--- config.mk ---
export PLATFORM = ihp-sg13g2
export DESIGN_NAME = alu_pipe
export DESIGN_NICKNAME = d
export VERILOG_FILES = /design/src/rtl/alu_pkg.sv /design/src/rtl/alu_core.sv /design/src/rtl/alu_pipe.sv
export SDC_FILE = /design/constraint.sdc
export NUM_CORES = 1
export LEC_CHECK = 0
export BUFFER_PORTS_ARGS = -buffer_cell sg13g2_buf_2
export CAP_MARGIN = 40
export CORE_AREA = 18 18 127 130
export CTS_CLUSTER_DIAMETER = 40
export DETAILED_ROUTE_END_ITERATION = 10
export DIE_AREA = 0 0 145 148
export PLACE_DENSITY = 0.74
export SETUP_SLACK_MARGIN = 0.02
export SYNTH_ARGS = -nofsm -noshare
export SYNTH_HDL_FRONTEND = slang
export SYNTH_HIERARCHICAL = 1
export SYNTH_SLANG_ARGS = --single-unit
--- constraint.sdc ---
create_clock -name i_clk -period 2.3 [get_ports i_clk]
set_clock_uncertainty 0.15 [all_clocks]
set_input_delay 0.23 -clock i_clk [delete_from_list [all_inputs] [get_ports i_clk]]
set_output_delay 0.23 -clock i_clk [all_outputs]
set_load 0.02 [all_outputs]
--- src/rtl/alu_pkg.sv ---
// Shared opcode encodings and flag-vector layout for the pipelined ALU.
package alu_pkg;

  localparam logic [5:0] OP_ADD = 6'b100000;
  localparam logic [5:0] OP_SUB = 6'b100010;
  localparam logic [5:0] OP_AND = 6'b100100;
  localparam logic [5:0] OP_OR  = 6'b100101;
  localparam logic [5:0] OP_XOR = 6'b100110;
  localparam logic [5:0] OP_NOR = 6'b100111;
  localparam logic [5:0] OP_SRA = 6'b000011;
  localparam logic [5:0] OP_SRL = 6'b000010;
  localparam logic [5:0] OP_SLL = 6'b000000;

  localparam int FLG_CARRY = 0;
  localparam int FLG_ZERO  = 1;
  localparam int FLG_NEG   = 2;
  localparam int FLG_OVF   = 3;
  localparam int FLG_INV   = 4;
  localparam int NB_FLAGS  = 5;

endpackage

--- src/rtl/alu_core.sv ---
// Combinational ALU datapath: maps operands and opcode to a result and flag vector.
module alu_core
  import alu_pkg::*;
#(
  parameter int NB_DATA   = 8,
  parameter int NB_OPCODE = 6
) (
  input  logic [NB_DATA-1:0]   i_op_1,
  input  logic [NB_DATA-1:0]   i_op_2,
  input  logic [NB_OPCODE-1:0] i_opcode,
  output logic [NB_DATA-1:0]   o_result,
  output logic [NB_FLAGS-1:0]  o_flags
);

  localparam int NB_SHAMT = $clog2(NB_DATA) + 1;
  localparam int MSB      = NB_DATA - 1;

  logic [NB_SHAMT-1:0] shamt;
  logic                shift_big;
  logic [NB_DATA:0]    sum_ext;
  logic [NB_DATA:0]    diff_ext;
  logic [NB_DATA-1:0]  res;
  logic                carry;
  logic                ovf;
  logic                inv;

  assign shamt     = i_op_2[NB_SHAMT-1:0];
  assign shift_big = (int'(shamt) >= NB_DATA);
  // Bit NB_DATA of the widened difference is the unsigned borrow.
  assign sum_ext   = {1'b0, i_op_1} + {1'b0, i_op_2};
  assign diff_ext  = {1'b0, i_op_1} - {1'b0, i_op_2};

  always_comb begin
    res   = '0;
    carry = 1'b0;
    ovf   = 1'b0;
    inv   = 1'b0;
    case (i_opcode)
      NB_OPCODE'(OP_ADD): begin
        res   = sum_ext[MSB:0];
        carry = sum_ext[NB_DATA];
        ovf   = (i_op_1[MSB] == i_op_2[MSB]) && (sum_ext[MSB] != i_op_1[MSB]);
      end
      NB_OPCODE'(OP_SUB): begin
        res   = diff_ext[MSB:0];
        carry = diff_ext[NB_DATA];
        ovf   = (i_op_1[MSB] != i_op_2[MSB]) && (diff_ext[MSB] != i_op_1[MSB]);
      end
      NB_OPCODE'(OP_AND): res = i_op_1 & i_op_2;
      NB_OPCODE'(OP_OR):  res = i_op_1 | i_op_2;
      NB_OPCODE'(OP_XOR): res = i_op_1 ^ i_op_2;
      NB_OPCODE'(OP_NOR): res = ~(i_op_1 | i_op_2);
      NB_OPCODE'(OP_SRA): res = shift_big ? {NB_DATA{i_op_1[MSB]}}
                                          : NB_DATA'($signed(i_op_1) >>> shamt);
      NB_OPCODE'(OP_SRL): res = shift_big ? '0 : (i_op_1 >> shamt);
      NB_OPCODE'(OP_SLL): res = shift_big ? '0 : (i_op_1 << shamt);
      default:            inv = 1'b1;
    endcase
  end

  always_comb begin
    o_result           = res;
    o_flags            = '0;
    o_flags[FLG_CARRY] = carry;
    o_flags[FLG_ZERO]  = (res == '0);
    o_flags[FLG_NEG]   = res[MSB];
    o_flags[FLG_OVF]   = ovf;
    o_flags[FLG_INV]   = inv;
  end

endmodule

--- src/rtl/alu_pipe.sv ---
// Two-stage valid/ready ALU pipeline: S1 holds operands, S2 holds result and flags.
module alu_pipe
  import alu_pkg::*;
#(
  parameter int NB_DATA   = 8,
  parameter int NB_OPCODE = 6
) (
  input  logic                 i_clk,
  input  logic                 i_rst_n,
  input  logic                 i_valid,
  output logic                 o_ready,
  input  logic [NB_DATA-1:0]   i_op_1,
  input  logic [NB_DATA-1:0]   i_op_2,
  input  logic [NB_OPCODE-1:0] i_opcode,
  output logic                 o_valid,
  input  logic                 i_ready,
  output logic [NB_DATA-1:0]   o_result,
  output logic                 o_carry,
  output logic                 o_zero,
  output logic                 o_negative,
  output logic                 o_overflow,
  output logic                 o_invalid_op
);

  logic                 ready_en;
  logic                 s1_valid;
  logic [NB_DATA-1:0]   s1_op_1;
  logic [NB_DATA-1:0]   s1_op_2;
  logic [NB_OPCODE-1:0] s1_opcode;
  logic [NB_DATA-1:0]   s2_result;
  logic [NB_FLAGS-1:0]  s2_flags;
  logic [NB_DATA-1:0]   core_result;
  logic [NB_FLAGS-1:0]  core_flags;
  logic                 s1_load;
  logic                 s2_load;
  logic                 accept;

  // ready_en keeps o_ready low until the first edge after reset release.
  assign s2_load = !o_valid || i_ready;
  assign s1_load = !s1_valid || s2_load;
  assign o_ready = ready_en && s1_load;
  assign accept  = i_valid && o_ready;

  alu_core #(
    .NB_DATA   (NB_DATA),
    .NB_OPCODE (NB_OPCODE)
  ) u_core (
    .i_op_1   (s1_op_1),
    .i_op_2   (s1_op_2),
    .i_opcode (s1_opcode),
    .o_result (core_result),
    .o_flags  (core_flags)
  );

  always_ff @(posedge i_clk or negedge i_rst_n) begin
    if (!i_rst_n) begin
      ready_en  <= 1'b0;
      s1_valid  <= 1'b0;
      s1_op_1   <= '0;
      s1_op_2   <= '0;
      s1_opcode <= '0;
    end else begin
      ready_en <= 1'b1;
      if (s1_load) begin
        s1_valid <= accept;
      end
      if (accept) begin
        s1_op_1   <= i_op_1;
        s1_op_2   <= i_op_2;
        s1_opcode <= i_opcode;
      end
    end
  end

  // Result registers only change when a real transaction moves into S2.
  always_ff @(posedge i_clk or negedge i_rst_n) begin
    if (!i_rst_n) begin
      o_valid   <= 1'b0;
      s2_result <= '0;
      s2_flags  <= '0;
    end else if (s2_load) begin
      o_valid <= s1_valid;
      if (s1_valid) begin
        s2_result <= core_result;
        s2_flags  <= core_flags;
      end
    end
  end

  assign o_result     = s2_result;
  assign o_carry      = s2_flags[FLG_CARRY];
  assign o_zero       = s2_flags[FLG_ZERO];
  assign o_negative   = s2_flags[FLG_NEG];
  assign o_overflow   = s2_flags[FLG_OVF];
  assign o_invalid_op = s2_flags[FLG_INV];

endmodule

--- ihp-sg13g2_excerpts/config.mk ---
# Excerpt of ihp-sg13g2/config.mk
# The design's config.mk overrides what is set with ?=.
export DONT_USE_CELLS += \
sg13g2_lgcp_1 \
sg13g2_sighold \
sg13g2_slgcp_1 \
sg13g2_dfrbp_2
export IO_PLACER_V ?= Metal2
export IO_PLACER_H ?= Metal3
export MIN_ROUTING_LAYER    ?= Metal2
export MAX_ROUTING_LAYER    ?= Metal5
--- ihp-sg13g2_excerpts/tech.lef ---
# Excerpt of ihp-sg13g2/lef/sg13g2_tech.lef
LAYER Metal2
  TYPE ROUTING ;
  DIRECTION VERTICAL ;
  PITCH 0.48 ;
  WIDTH 0.20 ;
END Metal2
LAYER Metal3
  TYPE ROUTING ;
  DIRECTION HORIZONTAL ;
  PITCH 0.42 ;
  WIDTH 0.20 ;
END Metal3
LAYER Metal4
  TYPE ROUTING ;
  DIRECTION VERTICAL ;
  PITCH 0.48 ;
  WIDTH 0.20 ;
END Metal4
LAYER Metal5
  TYPE ROUTING ;
  DIRECTION HORIZONTAL ;
  PITCH 0.42 ;
  WIDTH 0.20 ;
END Metal5
# Excerpt of ihp-sg13g2/lef/sg13g2_stdcell.lef
SITE CoreSite
  CLASS CORE ;
  SIZE 0.48 BY 3.78 ;
END CoreSite
--- ihp-sg13g2_excerpts/setRC.tcl ---
# Excerpt of ihp-sg13g2/setRC.tcl
# kohm/um and pF/um, for estimates until the routed wires are extracted.
set_layer_rc -layer Metal2 -resistance 2.53519E-03 -capacitance 1.69121E-04
set_layer_rc -layer Metal3 -resistance 1.54329E-03 -capacitance 1.82832E-04
set_layer_rc -layer Metal4 -resistance 6.31424E-04 -capacitance 1.66454E-04
set_layer_rc -layer Metal5 -resistance 6.84051E-04 -capacitance 8.57431E-05
set_wire_rc -signal -resistance 2.07259E-03 -capacitance 1.73072E-04
set_wire_rc -clock -resistance 2.48603E-03 -capacitance 1.44812E-04
--- ihp-sg13g2_excerpts/cells.lib ---
/* An excerpt, not the whole library; the values are those that the flow read. Cells: for some kinds
   of gate, the type with the most instances after synthesis of run 1. Some cells of the worst setup
   path after layout of run 1 are included. Some of that path's arcs have their delay table, with
   only the index points near the path's slews and loads. Of an arc's conditions, only those that
   set its delay on the path are kept. Everything else is left out. */
/* ihp-sg13g2/lib/sg13g2_stdcell_typ_1p20V_25C.lib */
library (sg13g2_stdcell_typ_1p20V_25C) {
  delay_model : table_lookup;
  capacitive_load_unit (1,pf);
  leakage_power_unit : "1pW";
  time_unit : "1ns";
  voltage_unit : "1V";
  nom_temperature : 25;
  nom_voltage : 1.2;
  operating_conditions (sg13g2_stdcell_typ_1p20V_25C) {
    process : 1;
    temperature : 25;
    voltage : 1.2;
  }
  lu_table_template (TIMING_DELAY_7x7ds1) {
    variable_1 : input_net_transition;
    variable_2 : total_output_net_capacitance;
  }
  cell (sg13g2_a221oi_1) {
    area : 14.5152;
    pin (Y) {
      direction : "output";
      function : "!((A1*A2)+(B1*B2)+C1)";
      timing () {
        related_pin : "A1";
        timing_sense : negative_unate;
        timing_type : combinational;
        when : "(A2 * B1 * !B2 * !C1)";
        cell_rise (TIMING_DELAY_7x7ds1) {
          index_1 ("0.0966, 0.174");
          index_2 ("0.001, 0.0234, 0.039");
          values ( \
            "0.135137, 0.3378, 0.475713", \
            "0.154811, 0.360753, 0.498959" \
          );
        }
      }
    }
    pin (A1) {
      direction : "input";
      capacitance : 0.00296655;
    }
    pin (A2) {
      direction : "input";
      capacitance : 0.00300247;
    }
    pin (B1) {
      direction : "input";
      capacitance : 0.00292453;
    }
    pin (B2) {
      direction : "input";
      capacitance : 0.00302059;
    }
    pin (C1) {
      direction : "input";
      capacitance : 0.0028559;
    }
  }
  cell (sg13g2_buf_1) {
    area : 7.2576;
    cell_leakage_power : 110.317;
    pin (X) {
      direction : "output";
      function : "A";
    }
    pin (A) {
      direction : "input";
      capacitance : 0.00226339;
    }
  }
  cell (sg13g2_dfrbpq_1) {
    area : 48.9888;
    cell_leakage_power : 510.516;
    pin (Q) {
      direction : "output";
      function : "IQ";
      timing () {
        related_pin : "CLK";
        timing_sense : non_unate;
        timing_type : rising_edge;
        cell_fall (TIMING_DELAY_7x7ds1) {
          index_1 ("0.0186, 0.0966");
          index_2 ("0.001, 0.0234, 0.039, 0.0648");
          values ( \
            "0.154285, 0.209118, 0.243731, 0.300859", \
            "0.191894, 0.246853, 0.281603, 0.338701" \
          );
        }
      }
    }
    pin (CLK) {
      direction : "input";
      capacitance : 0.00276968;
    }
    pin (D) {
      direction : "input";
      capacitance : 0.00141962;
    }
    pin (RESET_B) {
      direction : "input";
      capacitance : 0.00508666;
    }
    ff (IQ,IQN) {
      clear : "RESET_B'";
      clocked_on : "CLK";
      next_state : "D";
    }
  }
  cell (sg13g2_mux2_1) {
    area : 18.144;
    cell_leakage_power : 246.339;
    pin (X) {
      direction : "output";
      function : "(!S*A0)+(S*A1)";
      timing () {
        related_pin : "A0";
        timing_sense : positive_unate;
        timing_type : combinational;
        cell_rise (TIMING_DELAY_7x7ds1) {
          index_1 ("0.0186, 0.0966, 0.174, 0.3294");
          index_2 ("0.001, 0.0234, 0.039");
          values ( \
            "0.0777625, 0.147273, 0.190965", \
            "0.112718, 0.182556, 0.226343", \
            "0.136505, 0.207222, 0.25115", \
            "0.170835, 0.242963, 0.286643" \
          );
        }
      }
    }
    pin (A0) {
      direction : "input";
      capacitance : 0.00278055;
    }
    pin (A1) {
      direction : "input";
      capacitance : 0.00288461;
    }
    pin (S) {
      direction : "input";
      capacitance : 0.00505031;
    }
  }
  cell (sg13g2_nand2_1) {
    area : 7.2576;
    cell_leakage_power : 81.2456;
    pin (Y) {
      direction : "output";
      function : "!(A*B)";
    }
    pin (A) {
      direction : "input";
      capacitance : 0.00288593;
    }
    pin (B) {
      direction : "input";
      capacitance : 0.00297812;
    }
  }
  cell (sg13g2_nand2b_2) {
    area : 14.5152;
    pin (Y) {
      direction : "output";
      function : "!(!A_N*B)";
      timing () {
        related_pin : "A_N";
        timing_sense : positive_unate;
        timing_type : combinational;
        cell_fall (TIMING_DELAY_7x7ds1) {
          index_1 ("0.0186, 0.0966");
          index_2 ("0.001, 0.0468");
          values ( \
            "0.0842136, 0.188233", \
            "0.122387, 0.226631" \
          );
        }
      }
    }
    pin (A_N) {
      direction : "input";
      capacitance : 0.00219968;
    }
    pin (B) {
      direction : "input";
      capacitance : 0.00561566;
    }
  }
  cell (sg13g2_nor4_2) {
    area : 21.7728;
    pin (Y) {
      direction : "output";
      function : "!(A+B+C+D)";
      timing () {
        related_pin : "C";
        timing_sense : negative_unate;
        timing_type : combinational;
        cell_rise (TIMING_DELAY_7x7ds1) {
          index_1 ("0.174, 0.3294");
          index_2 ("0.001, 0.0468");
          values ( \
            "0.13108, 0.416917", \
            "0.153907, 0.466131" \
          );
        }
      }
    }
    pin (A) {
      direction : "input";
      capacitance : 0.00575888;
    }
    pin (B) {
      direction : "input";
      capacitance : 0.00571716;
    }
    pin (C) {
      direction : "input";
      capacitance : 0.00567206;
    }
    pin (D) {
      direction : "input";
      capacitance : 0.00553397;
    }
  }
  cell (sg13g2_o21ai_1) {
    area : 9.072;
    cell_leakage_power : 126.64;
    pin (Y) {
      direction : "output";
      function : "!((A1+A2)*B1)";
    }
    pin (A1) {
      direction : "input";
      capacitance : 0.00337155;
    }
    pin (A2) {
      direction : "input";
      capacitance : 0.0033406;
    }
    pin (B1) {
      direction : "input";
      capacitance : 0.00320963;
    }
  }
}
Use of the excerpt's cells after synthesis of run 1
- instances and area (cell type ; number ; total area (µm²)):
    mux2_1 ; 48 ; 870.9
    o21ai_1 ; 40 ; 362.9
    dfrbpq_1 ; 38 ; 1861.6
    buf_1 ; 36 ; 261.3
    nand2_1 ; 30 ; 217.7
    a221oi_1 ; 17 ; 246.8
    nor4_2 ; 4 ; 87.1
    nand2b_2 ; 2 ; 29.0
    other types (29) ; 223 ; 2421.8
    total ; 438 ; 6359.1

Slew, load and delay along the final worst setup path of run 1
Loads are pin plus wire capacitance. Wire resistance can move a delay away from a plain table lookup.
- path type: register to register
- launch clock arrival: 0.2295 ns
- arc by arc (cell type ; pins ; edges ; input wire delay (ns) ; input slew (ns) ; fanout ; load capacitance (pF) ; arc delay (ns)):
    dfrbpq_1 ; CLK->Q ; rise->fall ; 0.0000 ; 0.0507 ; 7 ; 0.0253 ; 0.2286
    nand2b_2 ; A_N->Y ; fall->fall ; 0.0002 ; 0.0833 ; 6 ; 0.0280 ; 0.1770
    nor3_1 ; B->Y ; fall->rise ; 0.0004 ; 0.1022 ; 4 ; 0.0189 ; 0.2597
    nor3_1 ; A->Y ; rise->fall ; 0.0004 ; 0.2656 ; 2 ; 0.0131 ; 0.1474
    nor3_2 ; A->Y ; fall->rise ; 0.0001 ; 0.0992 ; 2 ; 0.0115 ; 0.1430
    a221oi_1 ; B1->Y ; rise->fall ; 0.0001 ; 0.1134 ; 3 ; 0.0152 ; 0.1506
    a221oi_1 ; A1->Y ; fall->rise ; 0.0001 ; 0.1470 ; 1 ; 0.0108 ; 0.2371
    nand4_1 ; B->Y ; rise->fall ; 0.0002 ; 0.1961 ; 3 ; 0.0178 ; 0.2691
    nor4_2 ; C->Y ; fall->rise ; 0.0003 ; 0.2350 ; 1 ; 0.0044 ; 0.1618
    mux2_1 ; A0->X ; rise->rise ; 0.0000 ; 0.1216 ; 1 ; 0.0032 ; 0.1272
- arrival: 2.1330 ns
- required time: 2.2569 ns
- path slack: 0.1239 ns

==> impl_metrics.ini, run 1 <==
[worst_setup_path]
path_cells = nand2b_2 > nor3_1 > nor3_1 > nor3_2 > a221oi_1 > a221oi_1 > nand4_1 > nor4_2 > mux2_1
cp_data_arrival_time_ns = 2.13
cp-end-kind = flop
critPathSlowestCell = nand4_1
critPathMaxStageDelay_ns = 0.27
critPathBufInv = 0
cp_max_fo = 7
start_kind = flop
required_ns = 2.26
critical_path_class = flop to flop
critPathTopFamily = simple AND/OR/NAND/NOR gates

[route]
drt_iter0_drc = 284
drc = 0
wl_metal2_um = 6780
dr.pass1.iters = 4
metal4_length_um = 1050
ant_nets = 0
vias = 3492
wl_per_cell_um = 27.3
route.metal3.wl_um = 5760
avgViaCountPerCell = 7.00
highest_layer = Metal5
wirelength_um = 13600

[pwr]
power_density_mw_per_mm2 = 345
p_leak_nw = 352
peakVddDrop_v = 0.00447

[placement]
numPortBuffers = 40
place_area_sq_mm = 0.00668
place_congestion = 0.552
dp_cells = 486
dpl.hpwl_um = 10800

[timing]
worstMarginPinSlew_ns = 0.407
finalCritPeriodShare_pct = 94.6
rsz0062_at_grt = no
slew_violations = 0
slew_headroom_pct = 83.8
fmax_mhz = 460
period_minus_slack_ns = 2.18
hold_viol = 0
fin_setup_tns_ns = 0
drv_fanout = 0
setup_viol_count_final = 0
holdWs_ns = 0.0366

[yosys]
seq_area_frac_synth_pct = 29.3
syn_inst = 438
synth_xor_area_share_pct = 2.97
netlist_area_sq_mm = 0.00636
synth_nets = 464
yosysTopAreaCell = dfrbpq_1
ys.flop_type = dfrbpq_1
ys_ff_latch = 38
yosys_warnings = 4
synthSimpleGateAreaFrac_pct = 25.3
synth_comb_area_leader = simple AND/OR/NAND/NOR gates
yosysUniqueCellTypes = 37
synth_compound_area_share_pct = 15.1
yosysTopAreaCellShare_pct = 29.3
muxShareOfSynthArea_pct = 18.5
avgSynthCellArea_sq_um = 14.5
netlist_top_cells_area = dfrbpq_1 29%, mux2_1 14%, o21ai_1 5.7%

[die]
ioPinCount = 41
coreArea_sq_mm = 0.0119
dieHeight_um = 148
dieArea_sq_mm = 0.0215
die_x_um = 145
rows = 29
n_tap_cell = 0
start_util_pct = 53.5

[cts]
cts-hold-fix-buffers = 0
ctsResizeCount = 0
clock_latency_ns = 0.23
cts-root-buf = buf_4
cts_tree = built
cts_setup_buffers = 0
clock-sinks = 38
numCtsBuffers = 9
cts-htree-levels = 3
clkTransAtPathRegs_ns = 0.05
clock_path_buffers = 2

[cells_and_area]
layout_commonest_cell = buf_1
mostFrequentLayoutCells = 55 x buf_1, 48 x mux2_1, 43 x buf_2
diodes = 0
fin_nets = 525
drive_gt1_share_pct = 13.0
area_delta_synth_final_pct = 7.50
final_area_sq_mm = 0.00684
filler_cell_count = 653
fin_util_pct = 57.5
seq_area_sq_mm = 0.00186
multi_input_area_sq_mm = 0.00394
fin_cells = 499

[global_route]
grt.overflow.total = 0
grt_use_total_pct = 8.86
grt_pass1_wl_um = 21900
antenna_found_initial = 0
grt_max_degree = 9
grt_pass1_vias = 3415

[flow_run]
max_cap_viol_count = 0

[status]
outcome = completed

[worst_hold_path]
min_path_type = input pin to flop
## worst reg2reg max path, stage delays in order, from the launching register on
cell,delay [ns]
dfrbpq_1,0.23
nand2b_2,0.18
nor3_1,0.26
nor3_1,0.15
nor3_2,0.14
a221oi_1,0.15
a221oi_1,0.24
nand4_1,0.27
nor4_2,0.16
mux2_1,0.13
## cell families after synthesis
family,count (synthesis)
AOI/OAI and AO/OA,91
buffers and inverters,66
and+or+nand+nor,172
other,1
xor gates and xnor gates,13
DFF,38
muxes,57
## area by class of cell
class	count	area share, %
multi-input cells	333	57.6
flip-flops and latches	38	27.2
repair buffers	98	11.5
clock buffers	9	1.91
inverters	18	1.46
clock inverters	2	0.159
tie cells	1	0.106
## Yosys cell counts, types with 3 or more instances
| cell type | n |
|---|---|
| nor2_1 | 28 |
| nor4_2 | 4 |
| mux2_1 | 48 |
| a21oi_1 | 17 |
| mux4_1 | 7 |
| nand2_1 | 30 |
| buf_2 | 5 |
| inv_1 | 17 |
| a221oi_1 | 17 |
| and2_1 | 13 |
| o21ai_1 | 40 |
| nor2b_1 | 10 |
| xnor2_1 | 6 |
| nand4_1 | 10 |
| a22oi_1 | 11 |
| buf_1 | 36 |
| buf_8 | 5 |
| dfrbpq_1 | 38 |
| xor2_1 | 7 |
| nor3_1 | 13 |
| nand2b_1 | 15 |
| a21o_1 | 6 |
| or2_1 | 5 |
| and3_1 | 3 |
| or3_1 | 7 |
| nand3b_1 | 3 |
| nand3_1 | 21 |
## flip-flops by register name (all words and copies together), names as in the netlist
name       cells
o_result       8
s1_opcode      6
s1_valid       1
s2_flags       5
s1_op_2        8
s1_op_1        8
o_valid        1
ready_en       1
## report_power, final
group	switching [W]	internal (W)
Clock	0.000161	0.000146
Sequential	0.0000873	0.00104
Combinational	0.000505	0.000417
Total	0.000753	0.00160
## worst paths after layout
path,depth (start not counted),startpoint,end,slack (ns)
worst max register to register,9,s1_op_1[0]$_DFFE_PN0P_,s2_flags[1]$_DFFE_PN0P_,0.12
min in group asynchronous,1,i_rst_n,s1_opcode[3]$_DFFE_PN0P_,0.12
worst min register to register,2,ready_en$_DFF_PN0_,s1_valid$_DFFE_PN0P_,0.16
worst max-delay path,9,s1_op_1[0]$_DFFE_PN0P_,s2_flags[1]$_DFFE_PN0P_,0.12
max in group asynchronous,3,i_rst_n,s1_op_1[6]$_DFFE_PN0P_,1.38
worst min-delay path,3,i_valid,s1_valid$_DFFE_PN0P_,0.04
## layer usage
metal   global-route usage (%)  vias up
Metal1                       -     1716
Metal2                    23.4     1578
Metal3                    13.1      192
Metal4                   0.528        6
Metal5                       0        -
## stage by stage
stage	power, W	worst slack, ns
finish	0.00236	0.124
global route	0.00249	0.0202
CTS	0.00235	0.148
detailed placement	0.00204	0.175
global placement	0.00202	0.254
floorplan	0.00182	0.450
No activity file was read; power rests on OpenSTA's default activity.
==> inputs of run 2 (changes only) <==
Settings changed: CORE_AREA 18 18 127 130 to 18 18 122 125, DIE_AREA 0 0 145 148 to 0 0 140 143, PLACE_DENSITY 0.74 to 0.81, SETUP_SLACK_MARGIN 0.02 to 0.5.
==> run 2 against run 1 <==
  * Global-route usage increased by 1.6 points
  * Maximum frequency increased by 9.0%
  * Setup slack improved by 0.18 ns
  * Sequential power about the same
  * Via count grew 11%
  * Register-to-register slack better by 0.18 ns
  * Critical path depth up 2
  * Combinational power rose by 20%
  * Design area up 9.0%
==> impl_metrics.ini, run 2 (synthesized netlist as in run 1, its figures left out) <==
[status]
outcome = completed

[timing]
finalCritPeriodShare_pct = 86.8
slew_violations = 0
setup_ws_ns = 0.304
fin_setup_tns_ns = 0
slew_headroom_pct = 81.0
worstMarginPinSlew_ns = 0.478
drv_fanout = 0
period_minus_slack_ns = 2.00
holdWs_ns = 0.0194
fmax_mhz = 501
hold_viol = 0
setup_viol_count_final = 0
rsz0062_at_grt = yes

[die]
dieHeight_um = 143
die_x_um = 140
rows = 28
start_util_pct = 58.0
dieArea_sq_mm = 0.0200
n_tap_cell = 0
ioPinCount = 41
coreArea_sq_mm = 0.0110

[cts]
clkTransAtPathRegs_ns = 0.05
cts-htree-levels = 3
cts-hold-fix-buffers = 0
clock_path_buffers = 2
numCtsBuffers = 9
clock_latency_ns = 0.23
cts_tree = built
cts-root-buf = buf_4
clock-sinks = 38

[cells_and_area]
fin_cells = 540
fin_nets = 566
diodes = 0
drive_gt1_share_pct = 23.1
layout_commonest_cell = buf_1
fin_util_pct = 67.9
mostFrequentLayoutCells = 64 x buf_1, 62 x buf_2, 48 x mux2_1
filler_cell_count = 533
area_delta_synth_final_pct = 17.1

[placement]
place_ws_ns = 0.133
place_congestion = 0.549
dpl.hpwl_um = 10700
dp_cells = 481
numPortBuffers = 40

[worst_setup_path]
path_cells = buf_8 > buf_16 > nand2_2 > o21ai_1 > mux2_1 > a221oi_1 > o21ai_1 > a221oi_1 > nand4_1 > nor4_2 > mux2_1
cp_max_fo = 6
r2r_slack_ns = 0.30
start_kind = flop
critPathMaxStageDelay_ns = 0.25
critPathSlowestCell = a221oi_1
critical_path_class = flop to flop
cp-end-kind = flop
cp_data_arrival_time_ns = 1.96
required_ns = 2.26

[global_route]
grt_pass1_vias = 3610
grt_use_total_pct = 10.5
grt_max_degree = 9
grt_pass1_wl_um = 23700
grt.overflow.total = 0
antenna_found_initial = 0

[route]
drt_iter0_drc = 501
vias = 3885
avgViaCountPerCell = 7.19
wl_per_cell_um = 27.8
drc = 0
dr.pass1.iters = 5
ant_nets = 0
wirelength_um = 15000

[worst_hold_path]
min_path_type = input pin to flop

[pwr]
peakVddDrop_v = 0.00252
power_density_mw_per_mm2 = 343
p_leak_nw = 271

[flow_run]
max_cap_viol_count = 0
[run 2: changes by cell type in the layout (fill, tap and decap cells not counted), moves of 5 or more]
cell,previous run,this run
nor2_2,0,5
dfrbpq_2,0,7
buf_1,55,64
buf_2,43,62
buf_4,9,15
dfrbpq_1,38,31
buf_8,0,6
nor2_1,28,23
[run 2: power by group]
group | internal, W | total [W] | switching [W]
sequential | 0.00104 | 0.00113 | 0.0000853
clock | 0.000146 | 0.000317 | 0.000171
combinational | 0.000530 | 0.00111 | 0.000578
[run 2: what timing repair did]
| item | 4_1_cts | 5_1_grt |
|---|---|---|
| cloned | 0 | 0 |
| pin swaps | 19 | 17 |
| endpoints found under the hold margin | 0 | 0 |
| resized for setup | 59 | 13 |
| endpoints found under the setup margin | 10 | 10 |
| setup buffers | 37 | 11 |
[run 2: worst max-delay path: cells and delay by family, from the launching register on]
kind | cells | cell delay (ns)
buffers and inverters | 2 | 0.16
DFF | 1 | 0.22
and+or+nand+nor | 3 | 0.36
AOI/OAI and AO/OA | 4 | 0.69
muxes | 2 | 0.30
[run 2: per-layer routing]
metal	share of wire, %	vias up	routed length (um)	global-route usage [%]
Metal1	-	1793	-	-
Metal4	12	8	1830	1.11
Metal5	0.15	-	22	0
Metal2	49	1763	7410	29.5
Metal3	38	321	5750	13.6
[run 2: final cells by class]
type	count	area, sq um	share of cell area [%]
tie	1	7.26	0.0974
inverter	18	107	1.44
timing repair buffer	139	1300	17.5
multi-input combinational	333	4020	53.9
clock inverter	2	10.9	0.146
clock buffer	9	131	1.75
sequential	38	1870	25.2
[run 2: per-stage QoR]
step	instance area [sq um]	power, W
CTS	7300	0.00248
detailed placement	6640	0.00204
finish	7450	0.00255
global route	7450	0.00269
floorplan	6380	0.00183
global placement	6640	0.00201
[run 2: path summary, 6_finish.rpt]
check / from / to / cells after the start
worst max-delay path: s1_op_2[0]$_DFFE_PN0P_ / s2_flags[1]$_DFFE_PN0P_ / 11
worst min-delay path: i_valid / s1_valid$_DFFE_PN0P_ / 3
worst max register to register: s1_op_2[0]$_DFFE_PN0P_ / s2_flags[1]$_DFFE_PN0P_ / 11
worst min register to register: ready_en$_DFF_PN0_ / s1_valid$_DFFE_PN0P_ / 2
max in group asynchronous: i_rst_n / s2_flags[2]$_DFFE_PN0P_ / 3
min in group asynchronous: i_rst_n / ready_en$_DFF_PN0_ / 1
==> inputs of run 3 (changes only) <==
Settings changed: REMOVE_ABC_BUFFERS from default to 1.
==> run 3 against run 2 <==
  * Total power rose by 0.92%
  * Clock power about the same
  * Cell count rose by 0.37%
  * Non-clock buffer count rose by 2
  * Via count down 1.7%
  * Sequential cell count stayed put
  * Maximum frequency fell by 1.8%
  * Sequential power barely moved
  * Core utilization grew 0.68 points
  * Combinational power about the same
  * Global-route usage is 0.46 points lower
  * Design area is 1.0% higher
  * Largest cell class unchanged
==> impl_metrics.ini, run 3 (synthesized netlist as in run 1, its figures left out) <==
[status]
outcome = completed

[global_route]
grt_use_total_pct = 10.0
antenna_found_initial = 0
grt.overflow.total = 0
grt_pass1_wl_um = 22600
grt_max_degree = 9
grt_pass1_vias = 3447

[die]
die_x_um = 140
n_tap_cell = 0
dieArea_sq_mm = 0.0200
ioPinCount = 41
coreArea_sq_mm = 0.0110
rows = 28
dieHeight_um = 143
start_util_pct = 58.0

[cells_and_area]
layout_commonest_cell = buf_1
diodes = 0
area_delta_synth_final_pct = 18.3
fin_nets = 568
seq_area_sq_mm = 0.00188
multi_input_area_sq_mm = 0.00403
mostFrequentLayoutCells = 69 x buf_1, 57 x buf_2, 47 x mux2_1
filler_cell_count = 522
drive_gt1_share_pct = 22.9

[timing]
period_minus_slack_ns = 2.03
rsz0062_at_grt = yes
finalCritPeriodShare_pct = 88.3
holdWs_ns = 0.0263
drv_fanout = 0
slew_violations = 0
slew_headroom_pct = 84.1
worstMarginPinSlew_ns = 0.398
hold_viol = 0
fmax_mhz = 492
fin_setup_tns_ns = 0
setup_viol_count_final = 0

[cts]
clock_latency_ns = 0.24
clock_path_buffers = 2
cts-htree-levels = 3
cts_tree = built
cts-hold-fix-buffers = 0
clkTransAtPathRegs_ns = 0.05
numCtsBuffers = 9
cts-root-buf = buf_4
clock-sinks = 38

[pwr]
p_leak_nw = 266
swShare_pct = 32.5
p_int_w = 0.00174
p_seq_share_pct = 44.1
p_sw_w = 0.000837
pwr-share-comb_pct = 43.5
power_density_mw_per_mm2 = 343
peakVddDrop_v = 0.00293
clkPwrFrac_pct = 12.3

[worst_setup_path]
cp-end-kind = flop
r2r_slack_ns = 0.27
critical_path_class = flop to flop
cp_data_arrival_time_ns = 2.00
start_kind = flop
required_ns = 2.27
cp_max_fo = 6

[route]
metal4_length_um = 1630
drc = 0
ant_nets = 0
wirelength_um = 14700
route.metal3.wl_um = 5720
wl_per_cell_um = 27.1
vias = 3820
drt_iter0_drc = 299
wl_metal2_um = 7330
avgViaCountPerCell = 7.05
dr.pass1.iters = 4

[flow_run]
max_cap_viol_count = 0

[placement]
numPortBuffers = 40
place_congestion = 0.548
dpl.hpwl_um = 10500

[worst_hold_path]
min_path_type = input pin to flop
==> run 3: changes by cell type in the layout (fill, tap and decap cells not counted), sizes merged <==
cell,before,now
buf,148,150
==> run 3: area by class of cell <==
cell class | count | share of cell area, %
Multi-Input combinational cell | 333 | 53.6
Sequential cell | 38 | 25.0
Timing Repair Buffer | 141 | 18.1
Clock buffer | 9 | 1.74
Inverter | 18 | 1.40
Clock inverter | 2 | 0.145
Tie cell | 1 | 0.0965
==> run 3: metal layers <==
layer | part of all wire (%) | track usage, % | up-vias
Metal5 | 0 | 0 | -
Metal4 | 11 | 0.940 | 0
Metal3 | 39 | 13.2 | 277
Metal2 | 50 | 28.2 | 1745
Metal1 | - | - | 1798
==> run 3: final timing paths <==
path	endpoint	cells past startpoint	from
max reg2reg	o_result[4]$_DFFE_PN0P_	15	s1_op_2[0]$_DFFE_PN0P_
min reg2reg	o_valid$_DFFE_PN0P_	1	s1_valid$_DFFE_PN0P_
min in group asynchronous	s1_op_1[4]$_DFFE_PN0P_	1	i_rst_n
max	o_result[4]$_DFFE_PN0P_	15	s1_op_2[0]$_DFFE_PN0P_
min	s1_op_1[3]$_DFFE_PN0P_	2	i_op_1[3]
max in group asynchronous	s1_op_1[2]$_DFFE_PN0P_	3	i_rst_n
==> run 3: what timing repair did <==
item	4_1_cts	5_1_grt
setup buffers	32	19
pin swaps	19	18
endpoints found under the setup margin	9	9
gates resized for setup	58	17
==> run 3: stage by stage <==
stage | util (%) | instances | power [W] | instance area (sq um) | setup slack (ns)
4_1_cts | 66.6 | 523 | 0.00249 | 7310 | 0.390
3_3_place_gp | 60.4 | 480 | 0.00201 | 6630 | 0.239
6_report | 68.6 | 542 | 0.00258 | 7520 | 0.268
3_5_place_dp | 60.4 | 480 | 0.00204 | 6630 | 0.136
2_1_floorplan | - | 390 | 0.00175 | 5910 | 0.00950
5_1_grt | 68.6 | 542 | 0.00271 | 7520 | 0.170
==> run 3: worst max-delay path, stage by stage, from the launching register on <==
cell	delay [ns]
dfrbpq_2	0.24
nand3_1	0.14
a221oi_1	0.18
buf_2	0.14
buf_8	0.09
nor2_2	0.05
nor2_2	0.07
xor2_1	0.11
a221oi_1	0.24
buf_1	0.13
buf_1	0.07
buf_1	0.07
buf_1	0.06
buf_1	0.06
inv_1	0.03
mux2_1	0.10
==> run 3: power by group through the flow <==
stage                     Clock, W  Sequential, W  Combinational (W)
after floorplan                  0        0.00121           0.000542
after global placement           0        0.00113           0.000875
after detailed placement         0        0.00113           0.000901
after CTS                 0.000322        0.00113            0.00103
after global routing      0.000353        0.00115            0.00121
final                     0.000317        0.00114            0.00112
